**src/rtl/pipe_hazard_ctrl.sv**
```systemverilog
// Hazard and flush sequencer for the 5-stage RV32 pipeline: load-use stalls, redirect flushes, slow-memory freeze.
// Optional saturating performance counters are built when HAZARD_PERF_CNT_EN is defined.
module pipe_hazard_ctrl #(
    parameter int FLUSH_CYCLES = 2,
    parameter int MEM_TIMEOUT  = 255,
    parameter int CNT_W        = 32
) (
    input  logic             clk,
    input  logic             rst,
    input  logic [4:0]       d_ra1,
    input  logic [4:0]       d_ra2,
    input  logic             d_use_rs1,
    input  logic             d_use_rs2,
    input  logic [4:0]       e_wa,
    input  logic             e_is_load,
    input  logic             e_regwen,
    input  logic             redirect,
    input  logic             mem_req,
    input  logic             mem_ready,
    output logic             stall_pc,
    output logic             hold_fd,
    output logic             kill_fd,
    output logic             kill_de,
    output logic             kill_em,
    output logic             freeze,
    output logic             mem_err,
    output logic [CNT_W-1:0] perf_lu_cnt,
    output logic [CNT_W-1:0] perf_fl_cnt,
    output logic [CNT_W-1:0] perf_mw_cnt
);
    localparam int FW = $clog2(FLUSH_CYCLES + 1);
    localparam int WW = $clog2(MEM_TIMEOUT + 1);
    localparam logic [FW-1:0] F_ONE    = FW'(1);
    localparam logic [FW-1:0] F_RELOAD = FW'(FLUSH_CYCLES - 1);
    localparam logic [WW-1:0] W_ONE    = WW'(1);
    localparam logic [WW-1:0] W_MAX    = WW'(MEM_TIMEOUT);

    typedef enum logic [1:0] {RUN, FLUSH, MEM_WAIT} state_t;

    state_t        state, state_nx;
    logic [FW-1:0] fcnt, fcnt_nx;
    logic [WW-1:0] wcnt, wcnt_nx;
    logic          ret_flush, ret_flush_nx;
    logic          mem_err_q, mem_err_nx;
    logic          lu, mem_stall;
    logic          stall_c, hold_c, kfd_c, kde_c, kem_c, frz_c;

    assign lu = e_is_load & e_regwen & (e_wa != 5'd0) &
                ((d_use_rs1 & (d_ra1 == e_wa)) | (d_use_rs2 & (d_ra2 == e_wa)));
    assign mem_stall = mem_req & ~mem_ready;

    always_comb begin
        state_nx     = state;
        fcnt_nx      = fcnt;
        wcnt_nx      = wcnt;
        ret_flush_nx = ret_flush;
        mem_err_nx   = 1'b0;
        stall_c      = 1'b0;
        hold_c       = 1'b0;
        kfd_c        = 1'b0;
        kde_c        = 1'b0;
        kem_c        = 1'b0;
        frz_c        = 1'b0;
        case (state)
            RUN, FLUSH: begin
                if (mem_stall) begin
                    frz_c        = 1'b1;
                    state_nx     = MEM_WAIT;
                    wcnt_nx      = W_ONE;
                    ret_flush_nx = (state == FLUSH);
                end else if (redirect) begin
                    kfd_c = 1'b1;
                    kde_c = 1'b1;
                    kem_c = 1'b1;
                    if (FLUSH_CYCLES > 1) begin
                        state_nx = FLUSH;
                        fcnt_nx  = F_RELOAD;
                    end else begin
                        state_nx = RUN;
                    end
                end else begin
                    if (state == FLUSH) begin
                        kfd_c   = 1'b1;
                        fcnt_nx = fcnt - F_ONE;
                        if (fcnt == F_ONE) state_nx = RUN;
                    end
                    if (lu) begin
                        stall_c = 1'b1;
                        hold_c  = 1'b1;
                        kde_c   = 1'b1;
                    end
                end
            end
            MEM_WAIT: begin
                // The abort cycle releases freeze just like a ready cycle, so the stuck access drains.
                if (mem_ready || wcnt == W_MAX) begin
                    state_nx   = ret_flush ? FLUSH : RUN;
                    wcnt_nx    = '0;
                    mem_err_nx = ~mem_ready;
                end else begin
                    frz_c   = 1'b1;
                    wcnt_nx = wcnt + W_ONE;
                end
            end
            default: state_nx = RUN;
        endcase
    end

    always_ff @(posedge clk) begin
        if (rst) begin
            state     <= RUN;
            fcnt      <= '0;
            wcnt      <= '0;
            ret_flush <= 1'b0;
            mem_err_q <= 1'b0;
        end else begin
            state     <= state_nx;
            fcnt      <= fcnt_nx;
            wcnt      <= wcnt_nx;
            ret_flush <= ret_flush_nx;
            mem_err_q <= mem_err_nx;
        end
    end

    assign stall_pc = stall_c & ~rst;
    assign hold_fd  = hold_c & ~rst;
    assign kill_fd  = kfd_c & ~rst;
    assign kill_de  = kde_c & ~rst;
    assign kill_em  = kem_c & ~rst;
    assign freeze   = frz_c & ~rst;
    assign mem_err  = mem_err_q & ~rst;

`ifdef HAZARD_PERF_CNT_EN
    logic [CNT_W-1:0] lu_cnt, fl_cnt, mw_cnt;

    always_ff @(posedge clk) begin
        if (rst) begin
            lu_cnt <= '0;
            fl_cnt <= '0;
            mw_cnt <= '0;
        end else begin
            if (stall_pc && lu_cnt != '1) lu_cnt <= lu_cnt + CNT_W'(1);
            if (kill_fd && fl_cnt != '1)  fl_cnt <= fl_cnt + CNT_W'(1);
            if (freeze && mw_cnt != '1)   mw_cnt <= mw_cnt + CNT_W'(1);
        end
    end

    assign perf_lu_cnt = rst ? '0 : lu_cnt;
    assign perf_fl_cnt = rst ? '0 : fl_cnt;
    assign perf_mw_cnt = rst ? '0 : mw_cnt;
`else
    assign perf_lu_cnt = '0;
    assign perf_fl_cnt = '0;
    assign perf_mw_cnt = '0;
`endif
endmodule

```
**config.mk**
```make
export PLATFORM = ihp-sg13g2
export DESIGN_NAME = pipe_hazard_ctrl
export DESIGN_NICKNAME = d
export VERILOG_FILES = /design/src/rtl/pipe_hazard_ctrl.sv
export SDC_FILE = /design/constraint.sdc
export NUM_CORES = 1
export LEC_CHECK = 0
export ABC_AREA = 1
export CAP_MARGIN = 20
export CELL_PAD_IN_SITES_DETAIL_PLACEMENT = 1
export CELL_PAD_IN_SITES_GLOBAL_PLACEMENT = 1
export CORE_MARGIN = 35
export CORE_UTILIZATION = 37
export CTS_BUF_LIST = sg13g2_buf_16
export CTS_CLUSTER_DIAMETER = 100
export DETAILED_ROUTE_END_ITERATION = 6
export DONT_BUFFER_PORTS = 1
export PLACE_DENSITY_LB_ADDON = 0.1
export SLEW_MARGIN = 10
export SYNTH_ARGS = -nofsm -noshare
export SYNTH_HDL_FRONTEND = slang
export SYNTH_SLANG_ARGS = --single-unit
```
**constraint.sdc**
```tcl
create_clock -name clk -period 1 [get_ports clk]
set_clock_uncertainty 0.2 [all_clocks]
set_input_delay 0.2 -clock clk [delete_from_list [all_inputs] [get_ports clk]]
set_output_delay 0.2 -clock clk [all_outputs]
set_load 0.02 [all_outputs]
```
==> results of run 1 <==
state kept, by name, summed over array words and instances, names as in the netlist:
signal	cells
wcnt	8
fcnt	2
state	2
mem_err_q	1
ret_flush	1
cell type report:
cell class / instances / share of cell area
tie: 110 / 0.2466
sequential: 14 / 0.2124
clock inverter: 1 / 0.001682
multi-input combinational: 98 / 0.3133
timing repair buffer: 44 / 0.1401
inverter: 19 / 0.04372
clock buffer: 3 / 0.04204
metal layers:
metal	vias to the layer above	part of all wire	global-route usage
Metal1	631	-	-
Metal2	465	0.51	0.1050
Metal3	2	0.49	0.08068
Metal4	0	0.0015	0
Metal5	-	0	0
per-stage QoR:
stage | hold WS [ns] | utilization | cells | setup TNS [ns] | setup WS (ns)
after CTS | 0.04101 | 0.5171 | 288 | -2.277 | -0.2069
after global placement | 0.06435 | 0.4668 | 274 | -1.576 | -0.1547
final | 0.04358 | 0.5341 | 289 | -2.088 | -0.1975
after floorplan | 0.06073 | - | 339 | -0.7536 | -0.1700
after global routing | 0.05793 | 0.5341 | 289 | -3.359 | -0.2605
after detailed placement | 0.06632 | 0.4668 | 274 | -1.779 | -0.1640
critical path: stages (launching register included):
cell             delay [ns]
sg13g2_dfrbpq_2        0.18
sg13g2_a21oi_2         0.12
sg13g2_inv_2           0.05
sg13g2_nor3_2          0.09
sg13g2_nand2_2         0.07
sg13g2_nor2b_2         0.07
sg13g2_buf_8           0.09
timing repair:
| action | CTS | global route |
|---|---|---|
| setup buffers | 11 | 3 |
| resized for setup | 19 | 23 |
| endpoints found under the hold margin | 5 | 0 |
| setup endpoints to repair | 17 | 19 |
| hold buffers | 2 | 0 |
| pin swaps | 8 | 6 |
worst paths after layout:
check | start | to | slack [ns]
max | state[1] | stall_pc | -0.20
min | redirect | fcnt[1] | 0.04
max reg2reg | state[1] | wcnt[0] | -0.15
min reg2reg | ret_flush | ret_flush | 0.10
cells in the final DEF (no fill, tap or decap):
cell,synthesis,layout
sg13g2_tiehi,1,14
sg13g2_nor3_2,0,6
sg13g2_dlygate4sd2_1,0,1
sg13g2_a21oi_1,10,5
sg13g2_buf_2,1,11
sg13g2_o21ai_1,4,4
sg13g2_xor2_1,5,5
sg13g2_tielo,1,96
sg13g2_inv_1,17,13
sg13g2_nand3b_1,1,1
sg13g2_nor3_1,7,1
sg13g2_inv_2,1,4
sg13g2_dfrbpq_2,0,1
sg13g2_nand3_1,7,7
sg13g2_dfrbpq_1,14,13
sg13g2_a21oi_2,0,5
sg13g2_nor2b_2,0,2
sg13g2_buf_16,0,3
sg13g2_inv_8,0,2
sg13g2_dlygate4sd3_1,0,1
sg13g2_buf_8,0,6
sg13g2_buf_1,97,25
sg13g2_nor2b_1,5,3
sg13g2_nand2_2,5,14
sg13g2_xnor2_1,3,3
sg13g2_nor2_2,2,12
sg13g2_nand2_1,28,19
sg13g2_nor4_1,2,2
sg13g2_inv_4,1,1
sg13g2_nor2_1,19,9
cells by family after synthesis:
| kind of cell | share of synthesized area |
|---|---|
| buffers and inverters | 0.3445 |
| AND/OR/NAND/NOR | 0.2610 |
| AO/OA/AOI/OAI | 0.05311 |
| flip-flops | 0.2868 |
| XOR/XNOR | 0.04856 |
| other | 0.006070 |
report_power, final:
group	switching, µW	internal [µW]
clock	164	440
sequential	8.47	786
combinational	280	95.9
total	453	1320
==> impl_results.html, run 1 <==
<table>
<tr><th>Metric</th><th>Value</th></tr>
<tr><th colspan="2">Synth</th></tr>
<tr><td>Gate count of the mapped netlist</td><td>231</td></tr>
<tr><td>Post-synth top area cell</td><td>sg13g2_buf_1</td></tr>
<tr><td>Top-area cell type share of the netlist area</td><td>0.2944</td></tr>
<tr><td>Avg Inst Size Synth</td><td>10.35 µm²</td></tr>
<tr><td>Top cell types by occurrence after synthesis</td><td>97 x sg13g2_buf_1, 28 x sg13g2_nand2_1, 19 x sg13g2_nor2_1, 17 x sg13g2_inv_1, 14 x sg13g2_dfrbpq_1</td></tr>
<tr><td>Most used flip-flop cell after synthesis</td><td>sg13g2_dfrbpq_1</td></tr>
<tr><td>Number of warnings issued by yosys</td><td>1</td></tr>
<tr><td>Dominant cells by area after synthesis</td><td>sg13g2_buf_1 29%, sg13g2_dfrbpq_1 29%, sg13g2_nand2_1 8.5%, sg13g2_nor2_1 5.8%, sg13g2_inv_1 3.9%</td></tr>
<tr><td>Seq cells post-synth</td><td>14</td></tr>
<tr><td>Sequential-to-total area share from yosys stat</td><td>0.2868</td></tr>
<tr><td>Number of distinct library cells after synthesis</td><td>21</td></tr>
<tr><td>Most numerous cell in the Yosys netlist</td><td>sg13g2_buf_1</td></tr>
<tr><td>Cell area after synthesis</td><td>2391 µm²</td></tr>
<tr><th colspan="2">Cells and area</th></tr>
<tr><td>Fillers</td><td>479</td></tr>
<tr><td>Finished layout cell area</td><td>3237 µm²</td></tr>
<tr><td>Area of the multi-input gates</td><td>1014 µm²</td></tr>
<tr><td>ANT cells</td><td>0</td></tr>
<tr><td>Combined flip-flop and latch cell area</td><td>687.7 µm²</td></tr>
<tr><td>Area Overhead vs Synth</td><td>35.36%</td></tr>
<tr><td>Fraction of final layout cells with drive strength greater than 1</td><td>0.2318</td></tr>
<tr><td>Net count reported at finish</td><td>314</td></tr>
<tr><th colspan="2">Run</th></tr>
<tr><td>Max capacitance violation total</td><td>0</td></tr>
<tr><th colspan="2">Worst setup path</th></tr>
<tr><td>Data arrival time of the critical path</td><td>0.80 ns</td></tr>
<tr><td>Classification of the worst setup path</td><td>flip-flop to output pin</td></tr>
<tr><td>Highest net fanout along the worst path</td><td>4</td></tr>
<tr><td>Path depth of the worst reg2reg path</td><td>9</td></tr>
<tr><td>Required time of the critical path</td><td>0.60 ns</td></tr>
<tr><td>Kind of end point of the critical path</td><td>output pin</td></tr>
<tr><td>Kind of start point of the critical path</td><td>flip-flop</td></tr>
<tr><th colspan="2">Clock network</th></tr>
<tr><td>Clock tree from TritonCTS</td><td>built</td></tr>
<tr><td>Maximum count of clock buffers along a single path</td><td>2</td></tr>
<tr><td>Clock Sink Count</td><td>14</td></tr>
<tr><td>Latest clock arrival within the worst-skew pair</td><td>0.12 ns</td></tr>
<tr><td>CTS Root Buffer Type</td><td>sg13g2_buf_16</td></tr>
<tr><td>Htree depth</td><td>1</td></tr>
<tr><td>Clock slew at the register clock pins of the worst setup and hold paths</td><td>0.02 ns</td></tr>
<tr><td>Clock buffers created by TritonCTS</td><td>3</td></tr>
<tr><th colspan="2">Worst hold path</th></tr>
<tr><td>Hold Path Cell Cnt</td><td>3</td></tr>
<tr><td>Worst Hold Class</td><td>input port to flip-flop</td></tr>
<tr><th colspan="2">STA</th></tr>
<tr><td>Hold Vio Cnt, Final</td><td>0</td></tr>
<tr><td>Peak clock frequency supported by timing</td><td>835.1 MHz</td></tr>
<tr><td>Clock period minus final worst setup slack</td><td>1.197 ns</td></tr>
<tr><td>Number of setup violations in the final report</td><td>16</td></tr>
<tr><td>Setup slack after layout</td><td>-0.1975 ns</td></tr>
<tr><td>Final Cycle Share</td><td>1.197</td></tr>
<tr><td>Slew at the pin with the worst max-slew slack</td><td>0.2248 ns</td></tr>
<tr><td>Fin. max-slew vios</td><td>0</td></tr>
<tr><td>Max_slew headroom</td><td>0.9104</td></tr>
<tr><td>Max-fanout violation count</td><td>0</td></tr>
<tr><td>Unrepaired setup endpoints after global routing</td><td>yes</td></tr>
<tr><th colspan="2">Die</th></tr>
<tr><td>Placeable core area</td><td>6060 µm²</td></tr>
<tr><td>Die Y-Extent</td><td>150.4 µm</td></tr>
<tr><td>Number of tap cells inserted</td><td>0</td></tr>
<tr><td>I/O pin count</td><td>127</td></tr>
<tr><td>Chip Width</td><td>150.4 µm</td></tr>
<tr><td>Row cnt</td><td>20</td></tr>
<tr><td>Starting density of the core</td><td>0.3946</td></tr>
<tr><td>Die outline area</td><td>22620 µm²</td></tr>
<tr><th colspan="2">Drt</th></tr>
<tr><td>Overall routed net length</td><td>8.167 mm</td></tr>
<tr><td>Vias per inst</td><td>3.799</td></tr>
<tr><td>Routed wire length on Metal4</td><td>12 µm</td></tr>
<tr><td>Metal3 routed wirelength</td><td>4.022 mm</td></tr>
<tr><td>Detailed-route wire length per cell</td><td>28.26 µm</td></tr>
<tr><td>Routed length on Metal2</td><td>4.132 mm</td></tr>
<tr><td>Number of search-and-repair iterations in the first detailed-routing pass</td><td>4</td></tr>
<tr><td>Count of nets left with antenna violations after detail routing</td><td>0</td></tr>
<tr><td>Number of DRC violations after detailed-routing iteration 0</td><td>36</td></tr>
<tr><td>Post-route DRC violation count</td><td>0</td></tr>
<tr><td>Number of vias in the routed layout</td><td>1098</td></tr>
<tr><th colspan="2">Global route</th></tr>
<tr><td>Via count of the first global-routing pass</td><td>1222</td></tr>
<tr><td>Number of antenna violations at the first check in global routing</td><td>0</td></tr>
<tr><td>GR Overflow Total</td><td>0</td></tr>
<tr><td>GRT Overall Usage</td><td>0.04584</td></tr>
<tr><td>First-pass GRT wire length</td><td>10.46 mm</td></tr>
<tr><td>Largest net degree at the start of global routing</td><td>9</td></tr>
<tr><th colspan="2">Run status</th></tr>
<tr><td>Outcome</td><td>finished, violations left</td></tr>
<tr><td>Violated checks</td><td>setup timing</td></tr>
<tr><th colspan="2">Power and ir drop</th></tr>
<tr><td>Maximum vdd drop</td><td>0.008268 V</td></tr>
<tr><td>Total power draw</td><td>1775 µW</td></tr>
<tr><td>Leakage power figure</td><td>0.1599 µW</td></tr>
<tr><td>Power density over the cells</td><td>548.4 nW/µm²</td></tr>
<tr><th colspan="2">Placed design</th></tr>
<tr><td>PortBufs</td><td>0</td></tr>
<tr><td>Final Wtd Congestion</td><td>0.5910</td></tr>
<tr><td>Placed wire-length estimate</td><td>7.394 mm</td></tr>
<tr><td>Placed Instance Area</td><td>2829 µm²</td></tr>
</table>
Note: power is estimated with default switching activity, not from simulation.
==> inputs of run 2 (changes only) <==
--- a/config.mk
+++ b/config.mk
@@ -10,7 +10,7 @@
 export CELL_PAD_IN_SITES_DETAIL_PLACEMENT = 1
 export CELL_PAD_IN_SITES_GLOBAL_PLACEMENT = 1
 export CORE_MARGIN = 35
-export CORE_UTILIZATION = 37
+export CORE_UTILIZATION = 30
 export CTS_BUF_LIST = sg13g2_buf_16
 export CTS_CLUSTER_DIAMETER = 100
 export DETAILED_ROUTE_END_ITERATION = 6
==> impl_results.html, run 2 (synthesis results as in run 1) <==
<table>
<tr><th>Metric</th><th>Value</th></tr>
<tr><th colspan="2">Placed design</th></tr>
<tr><td>PortBufs</td><td>0</td></tr>
<tr><td>Post-place setup slack</td><td>-0.1776 ns</td></tr>
<tr><td>Final Wtd Congestion</td><td>0.6000</td></tr>
<tr><td>Placed wire-length estimate</td><td>7.528 mm</td></tr>
<tr><th colspan="2">Clock network</th></tr>
<tr><td>Clock Sink Count</td><td>14</td></tr>
<tr><td>CTS Root Buffer Type</td><td>sg13g2_buf_16</td></tr>
<tr><td>Clock buffers created by TritonCTS</td><td>3</td></tr>
<tr><td>Latest clock arrival within the worst-skew pair</td><td>0.12 ns</td></tr>
<tr><td>Clock tree from TritonCTS</td><td>built</td></tr>
<tr><td>Clock slew at the register clock pins of the worst setup and hold paths</td><td>0.02 ns</td></tr>
<tr><td>Maximum count of clock buffers along a single path</td><td>2</td></tr>
<tr><td>Htree depth</td><td>1</td></tr>
<tr><th colspan="2">STA</th></tr>
<tr><td>Final Cycle Share</td><td>1.213</td></tr>
<tr><td>Max_slew headroom</td><td>0.9147</td></tr>
<tr><td>Peak clock frequency supported by timing</td><td>824.7 MHz</td></tr>
<tr><td>Unrepaired setup endpoints after global routing</td><td>yes</td></tr>
<tr><td>Setup slack after layout</td><td>-0.2125 ns</td></tr>
<tr><td>Fin. max-slew vios</td><td>0</td></tr>
<tr><td>Max-fanout violation count</td><td>0</td></tr>
<tr><td>Clock period minus final worst setup slack</td><td>1.213 ns</td></tr>
<tr><td>Number of setup violations in the final report</td><td>18</td></tr>
<tr><td>Accumulated negative setup slack</td><td>-2.552 ns</td></tr>
<tr><td>Slew at the pin with the worst max-slew slack</td><td>0.2138 ns</td></tr>
<tr><td>Hold Vio Cnt, Final</td><td>0</td></tr>
<tr><th colspan="2">Power and ir drop</th></tr>
<tr><td>Switching power share of the total</td><td>0.2571</td></tr>
<tr><td>Maximum vdd drop</td><td>0.009065 V</td></tr>
<tr><td>Power density over the cells</td><td>542.3 nW/µm²</td></tr>
<tr><td>Clock group share of total power</td><td>0.335</td></tr>
<tr><td>Combinational group share of total power</td><td>0.224</td></tr>
<tr><td>Cell internal power dissipation</td><td>1340 µW</td></tr>
<tr><td>Sequential cell fraction of total power</td><td>0.441</td></tr>
<tr><td>Switching power summed over all nets</td><td>463.9 µW</td></tr>
<tr><td>Leakage power figure</td><td>0.2341 µW</td></tr>
<tr><th colspan="2">Cells and area</th></tr>
<tr><td>Most frequent cells in the layout</td><td>96 x sg13g2_tielo, 36 x sg13g2_buf_1, 20 x sg13g2_nand2_1</td></tr>
<tr><td>Most frequent standard cell in the layout excluding fill and tap cells</td><td>sg13g2_tielo</td></tr>
<tr><td>Register bank with the most flops</td><td>wcnt</td></tr>
<tr><td>Area Overhead vs Synth</td><td>39.15%</td></tr>
<tr><td>Registers with the most flip-flops</td><td>wcnt (8), fcnt (2), state (2)</td></tr>
<tr><td>Share of the core filled with cells</td><td>0.4506</td></tr>
<tr><td>Number of flip-flops in the largest register</td><td>8</td></tr>
<tr><td>ANT cells</td><td>0</td></tr>
<tr><td>Net count reported at finish</td><td>324</td></tr>
<tr><td>Fraction of final layout cells with drive strength greater than 1</td><td>0.2107</td></tr>
<tr><td>Fillers</td><td>590</td></tr>
<tr><th colspan="2">Global route</th></tr>
<tr><td>GR Overflow Total</td><td>0</td></tr>
<tr><td>GRT Overall Usage</td><td>0.04355</td></tr>
<tr><td>First-pass GRT wire length</td><td>11.56 mm</td></tr>
<tr><td>Via count of the first global-routing pass</td><td>1300</td></tr>
<tr><td>Largest net degree at the start of global routing</td><td>9</td></tr>
<tr><td>Number of antenna violations at the first check in global routing</td><td>0</td></tr>
<tr><th colspan="2">Drt</th></tr>
<tr><td>Number of DRC violations after detailed-routing iteration 0</td><td>43</td></tr>
<tr><td>Post-route DRC violation count</td><td>0</td></tr>
<tr><td>Number of vias in the routed layout</td><td>1167</td></tr>
<tr><td>Count of nets left with antenna violations after detail routing</td><td>0</td></tr>
<tr><td>Overall routed net length</td><td>8.651 mm</td></tr>
<tr><td>Metal3 routed wirelength</td><td>4.310 mm</td></tr>
<tr><td>Detailed-route wire length per cell</td><td>28.93 µm</td></tr>
<tr><td>Vias per inst</td><td>3.903</td></tr>
<tr><td>Routed length on Metal2</td><td>4.291 mm</td></tr>
<tr><td>Number of search-and-repair iterations in the first detailed-routing pass</td><td>4</td></tr>
<tr><td>Routed wire length on Metal4</td><td>49 µm</td></tr>
<tr><th colspan="2">Worst setup path</th></tr>
<tr><td>Kind of start point of the critical path</td><td>flip-flop</td></tr>
<tr><td>Required time of the critical path</td><td>0.60 ns</td></tr>
<tr><td>Highest net fanout along the worst path</td><td>4</td></tr>
<tr><td>Highest-delay cell along the critical path</td><td>sg13g2_dfrbpq_2</td></tr>
<tr><td>R2R setup slack</td><td>-0.18 ns</td></tr>
<tr><td>Classification of the worst setup path</td><td>flip-flop to output pin</td></tr>
<tr><td>Kind of end point of the critical path</td><td>output pin</td></tr>
<tr><td>Cells along the critical path</td><td>a21oi_2 -&gt; inv_2 -&gt; nor3_2 -&gt; nand2_2 -&gt; nor2b_2 -&gt; buf_8</td></tr>
<tr><td>Delay of the slowest cell on the worst path</td><td>0.18 ns</td></tr>
<tr><td>Data arrival time of the critical path</td><td>0.81 ns</td></tr>
<tr><th colspan="2">Run status</th></tr>
<tr><td>Outcome</td><td>finished, violations left</td></tr>
<tr><td>Violated checks</td><td>setup timing</td></tr>
<tr><th colspan="2">Die</th></tr>
<tr><td>Chip Width</td><td>159.3 µm</td></tr>
<tr><td>Die Y-Extent</td><td>159.3 µm</td></tr>
<tr><td>Row cnt</td><td>22</td></tr>
<tr><td>I/O pin count</td><td>127</td></tr>
<tr><td>Starting density of the core</td><td>0.3238</td></tr>
<tr><td>Placeable core area</td><td>7385 µm²</td></tr>
<tr><td>Die outline area</td><td>25370 µm²</td></tr>
<tr><td>Number of tap cells inserted</td><td>0</td></tr>
<tr><th colspan="2">Worst hold path</th></tr>
<tr><td>Worst Hold Class</td><td>input port to flip-flop</td></tr>
<tr><th colspan="2">Run</th></tr>
<tr><td>Max capacitance violation total</td><td>0</td></tr>
</table>
==> run 2: cell types whose count changed in the layout (fill, tap and decap cells not counted), moves of 2 or more <==
cell,change
sg13g2_a21oi_2,-2
sg13g2_buf_2,-4
sg13g2_a21oi_1,+2
sg13g2_buf_1,+11
sg13g2_buf_8,+2
==> run 2: final cells by class <==
cell class                      count  area [µm²]  area share
Timing Repair Buffer               54       558.8      0.1679
Clock buffer                        3       136.1     0.04089
Inverter                           19       137.9     0.04144
Multi-Input combinational cell     98        1003      0.3015
Sequential cell                    14       687.7      0.2067
Clock inverter                      1       5.443    0.001636
Tie cell                          110       798.3      0.2399
==> run 2: power by group through the flow <==
stage / Combinational [µW] / Sequential (µW) / Clock [µW]
CTS: 343 / 795 / 615
floorplan: 325 / 801 / 0
finish: 404 / 795 / 605
global route: 449 / 796 / 631
global placement: 293 / 800 / 0
detailed placement: 295 / 801 / 0
==> run 2: final timing paths <==
path,from,end,cells after the start
hold reg to reg,ret_flush,ret_flush,2
hold / removal,redirect,fcnt[1],3
setup reg to reg,state[1],wcnt[3],10
setup / recovery,state[1],hold_fd,6
==> run 2: repair_timing <==
item,4_1_cts,5_1_grt
hold buffers,2,0
gates cloned,0,0
setup buffers,16,4
endpoints found under the hold margin,5,0
pin swaps,10,7
resized for setup,18,16
endpoints found under the setup margin,18,20
==> run 2: layer usage <==
metal | part of all wire | global-route usage | up-vias
Metal5 | 0 | 0 | -
Metal4 | 0.0057 | 0 | 0
Metal3 | 0.50 | 0.07754 | 17
Metal2 | 0.50 | 0.09863 | 498
Metal1 | - | - | 652
==> run 2: through the flow <==
step           cell area, µm²  std cells  total power (µW)  hold WS (ns)
4_1_cts                  3255        299              1753       0.03769
6_report                 3328        299              1804       0.03992
3_5_place_dp             2850        277              1096       0.06785
3_3_place_gp             2850        277              1093       0.06440
2_1_floorplan            3291        339              1127       0.06073
5_1_grt                  3328        299              1876       0.04347
==> run 2: critical path, delay by kind of cell, from the launching register on <==
kind	cells	cell delay, ns
AO/OA/AOI/OAI	1	0.13
buffers and inverters	2	0.14
flip-flops	1	0.18
AND/OR/NAND/NOR	3	0.24
==> inputs of run 3 (changes only) <==
--- a/config.mk
+++ b/config.mk
@@ -11,10 +11,10 @@
 export CELL_PAD_IN_SITES_GLOBAL_PLACEMENT = 1
 export CORE_MARGIN = 35
 export CORE_UTILIZATION = 30
-export CTS_BUF_LIST = sg13g2_buf_16
 export CTS_CLUSTER_DIAMETER = 100
 export DETAILED_ROUTE_END_ITERATION = 6
 export DONT_BUFFER_PORTS = 1
+export GPL_TIMING_DRIVEN = 0
 export PLACE_DENSITY_LB_ADDON = 0.1
 export SLEW_MARGIN = 10
 export SYNTH_ARGS = -nofsm -noshare
==> impl_results.html, run 3 (synthesis results as in run 1) <==
<table>
<tr><th>Metric</th><th>Value</th></tr>
<tr><th colspan="2">STA</th></tr>
<tr><td>Setup slack after layout</td><td>-0.3619 ns</td></tr>
<tr><td>Clock period minus final worst setup slack</td><td>1.362 ns</td></tr>
<tr><td>Max_slew headroom</td><td>0.9153</td></tr>
<tr><td>Slew at the pin with the worst max-slew slack</td><td>0.2124 ns</td></tr>
<tr><td>Hold Worst Slack</td><td>0.07101 ns</td></tr>
<tr><td>Accumulated negative setup slack</td><td>-5.034 ns</td></tr>
<tr><td>Unrepaired setup endpoints after global routing</td><td>yes</td></tr>
<tr><td>Max-fanout violation count</td><td>0</td></tr>
<tr><td>Number of setup violations in the final report</td><td>20</td></tr>
<tr><td>Peak clock frequency supported by timing</td><td>734.3 MHz</td></tr>
<tr><td>Hold Vio Cnt, Final</td><td>0</td></tr>
<tr><td>Final Cycle Share</td><td>1.362</td></tr>
<tr><td>Fin. max-slew vios</td><td>0</td></tr>
<tr><th colspan="2">Worst setup path</th></tr>
<tr><td>Kind of start point of the critical path</td><td>flip-flop</td></tr>
<tr><td>Reg2Reg Launch Point</td><td>state[1]</td></tr>
<tr><td>Top delay family on crit path</td><td>simple AND/OR/NAND/NOR gates</td></tr>
<tr><td>Delay of the slowest cell on the worst path</td><td>0.20 ns</td></tr>
<tr><td>Buf+Inv Stages, Crit Path</td><td>2</td></tr>
<tr><td>Path depth of the worst reg2reg path</td><td>11</td></tr>
<tr><td>Kind of end point of the critical path</td><td>output pin</td></tr>
<tr><td>Data arrival time of the critical path</td><td>0.96 ns</td></tr>
<tr><td>Highest net fanout along the worst path</td><td>3</td></tr>
<tr><td>R2R setup slack</td><td>-0.32 ns</td></tr>
<tr><td>Cells along the critical path</td><td>a21oi_2 -&gt; inv_2 -&gt; nor3_2 -&gt; nand2_2 -&gt; nor2b_2 -&gt; buf_8</td></tr>
<tr><td>Highest-delay cell along the critical path</td><td>sg13g2_dfrbpq_2</td></tr>
<tr><td>Capture point of the worst reg-to-reg path</td><td>wcnt[6]</td></tr>
<tr><td>Classification of the worst setup path</td><td>flip-flop to output pin</td></tr>
<tr><td>Required time of the critical path</td><td>0.60 ns</td></tr>
<tr><th colspan="2">Worst hold path</th></tr>
<tr><td>Hold Startpoint</td><td>rst</td></tr>
<tr><td>Hold EP</td><td>state[1]</td></tr>
<tr><td>Worst Hold Class</td><td>input port to flip-flop</td></tr>
<tr><td>Hold Path Cell Cnt</td><td>3</td></tr>
<tr><th colspan="2">Clock network</th></tr>
<tr><td>Clock tree from TritonCTS</td><td>built</td></tr>
<tr><td>Clock buffers created by TritonCTS</td><td>3</td></tr>
<tr><td>CTS Root Buffer Type</td><td>sg13g2_buf_4</td></tr>
<tr><td>Latest clock arrival within the worst-skew pair</td><td>0.18 ns</td></tr>
<tr><td>Maximum count of clock buffers along a single path</td><td>2</td></tr>
<tr><td>Clock slew at the register clock pins of the worst setup and hold paths</td><td>0.05 ns</td></tr>
<tr><td>Clock Sink Count</td><td>14</td></tr>
<tr><td>Htree depth</td><td>1</td></tr>
<tr><th colspan="2">Die</th></tr>
<tr><td>Placeable core area</td><td>7385 µm²</td></tr>
<tr><td>Chip Width</td><td>159.3 µm</td></tr>
<tr><td>Die outline area</td><td>25370 µm²</td></tr>
<tr><td>Die Y-Extent</td><td>159.3 µm</td></tr>
<tr><td>Starting density of the core</td><td>0.3238</td></tr>
<tr><td>Number of tap cells inserted</td><td>0</td></tr>
<tr><td>I/O pin count</td><td>127</td></tr>
<tr><td>Row cnt</td><td>22</td></tr>
<tr><th colspan="2">Drt</th></tr>
<tr><td>Overall routed net length</td><td>9.727 mm</td></tr>
<tr><td>Number of search-and-repair iterations in the first detailed-routing pass</td><td>4</td></tr>
<tr><td>Number of vias in the routed layout</td><td>1418</td></tr>
<tr><td>Detailed-route wire length per cell</td><td>24.88 µm</td></tr>
<tr><td>Post-route DRC violation count</td><td>0</td></tr>
<tr><td>Vias per inst</td><td>3.627</td></tr>
<tr><td>Count of nets left with antenna violations after detail routing</td><td>0</td></tr>
<tr><td>Number of DRC violations after detailed-routing iteration 0</td><td>48</td></tr>
<tr><th colspan="2">Cells and area</th></tr>
<tr><td>Fraction of final layout cells with drive strength greater than 1</td><td>0.1611</td></tr>
<tr><td>Most frequent cells in the layout</td><td>126 x sg13g2_buf_1, 96 x sg13g2_tielo, 21 x sg13g2_nand2_1</td></tr>
<tr><td>Register bank with the most flops</td><td>wcnt</td></tr>
<tr><td>Net count reported at finish</td><td>416</td></tr>
<tr><td>Most frequent standard cell in the layout excluding fill and tap cells</td><td>sg13g2_buf_1</td></tr>
<tr><td>Area Overhead vs Synth</td><td>63.20%</td></tr>
<tr><td>Finished Layout Cells</td><td>391</td></tr>
<tr><td>ANT cells</td><td>0</td></tr>
<tr><td>Registers with the most flip-flops</td><td>wcnt (8), fcnt (2), state (2)</td></tr>
<tr><td>Share of the core filled with cells</td><td>0.5285</td></tr>
<tr><td>Number of flip-flops in the largest register</td><td>8</td></tr>
<tr><th colspan="2">Placed design</th></tr>
<tr><td>Number of cells after detailed placement</td><td>340</td></tr>
<tr><td>Final Wtd Congestion</td><td>0.6107</td></tr>
<tr><td>Placed wire-length estimate</td><td>8.123 mm</td></tr>
<tr><td>PortBufs</td><td>0</td></tr>
<tr><th colspan="2">Power and ir drop</th></tr>
<tr><td>Sequential cell fraction of total power</td><td>0.521</td></tr>
<tr><td>Switching power share of the total</td><td>0.2954</td></tr>
<tr><td>Switching power summed over all nets</td><td>451.0 µW</td></tr>
<tr><td>Power density over the cells</td><td>391.3 nW/µm²</td></tr>
<tr><td>Cell internal power dissipation</td><td>1076 µW</td></tr>
<tr><td>Leakage power figure</td><td>0.1878 µW</td></tr>
<tr><td>Clock group share of total power</td><td>0.158</td></tr>
<tr><td>Combinational group share of total power</td><td>0.321</td></tr>
<tr><td>Maximum vdd drop</td><td>0.005457 V</td></tr>
<tr><th colspan="2">Global route</th></tr>
<tr><td>Via count of the first global-routing pass</td><td>1427</td></tr>
<tr><td>First-pass GRT wire length</td><td>12.87 mm</td></tr>
<tr><td>GR Overflow Total</td><td>0</td></tr>
<tr><td>Number of antenna violations at the first check in global routing</td><td>0</td></tr>
<tr><td>Largest net degree at the start of global routing</td><td>9</td></tr>
<tr><td>GRT Overall Usage</td><td>0.04837</td></tr>
<tr><th colspan="2">Run status</th></tr>
<tr><td>Outcome</td><td>finished, violations left</td></tr>
<tr><td>Violated checks</td><td>setup timing</td></tr>
<tr><th colspan="2">Run</th></tr>
<tr><td>Max capacitance violation total</td><td>0</td></tr>
</table>
## run 3: worst max-delay path by stage
stage                     startpoint  endpoint  slack (ns)  depth (start not counted)
after floorplan                  rst  stall_pc       -0.17                          7
after global placement      d_ra1[2]  stall_pc       -0.29                          9
after detailed placement         rst  stall_pc       -0.47                          8
after CTS                   state[1]  stall_pc       -0.37                          6
after global routing        state[1]  stall_pc       -0.43                          6
final                       state[1]  stall_pc       -0.36                          6
## run 3: layer usage
metal,global-route usage,wire (µm)
Metal3,0.08333,4681
Metal2,0.1131,4930
Metal5,0,0
Metal4,0,115
## run 3: repair_timing
action / CTS / global route
setup buffers: 45 / 6
resized for setup: 26 / 9
setup endpoints to repair: 18 / 21
pin swaps: 19 / 8
endpoints found under the hold margin: 4 / 0
hold buffers: 3 / 0
## run 3: worst register-to-register path: stages, from the launching register on
cell and delay [ns]:
sg13g2_dfrbpq_2 0.20, sg13g2_buf_1 0.08, sg13g2_inv_2 0.04, sg13g2_nor2_2 0.08
sg13g2_inv_2 0.06, sg13g2_buf_1 0.07, sg13g2_buf_2 0.09, sg13g2_nand2_2 0.06
sg13g2_nand2_2 0.09, sg13g2_nor2_2 0.10, sg13g2_xnor2_1 0.11, sg13g2_nor2_1 0.04
## run 3: cell type report
| type | instances | area (µm²) |
|---|---|---|
| tie | 110 | 798.3 |
| sequential | 14 | 687.7 |
| clock buffer | 4 | 50.80 |
| buffer | 98 | 765.7 |
| inverter | 19 | 139.7 |
| fill | 618 | 3482 |
| timing repair buffer | 48 | 469.9 |
| multi-input combinational | 98 | 990.7 |
## run 3: through the flow
| step | setup slack (ns) | total power [µW] | instance area [µm²] |
|---|---|---|---|
| global placement | -0.2887 | 1149 | 3291 |
| detailed placement | -0.4702 | 1153 | 3299 |
| finish | -0.3619 | 1527 | 3903 |
| global route | -0.4258 | 1606 | 3903 |
| floorplan | -0.1700 | 1127 | 3291 |
| CTS | -0.3713 | 1464 | 3852 |
## run 3: power by group through the flow
stage	logic, µW	clock network [µW]	registers, µW
after global placement	344	0	804
after floorplan	325	0	801
after CTS	422	248	793
final	491	241	795
after detailed placement	349	0	805
after global routing	539	271	795
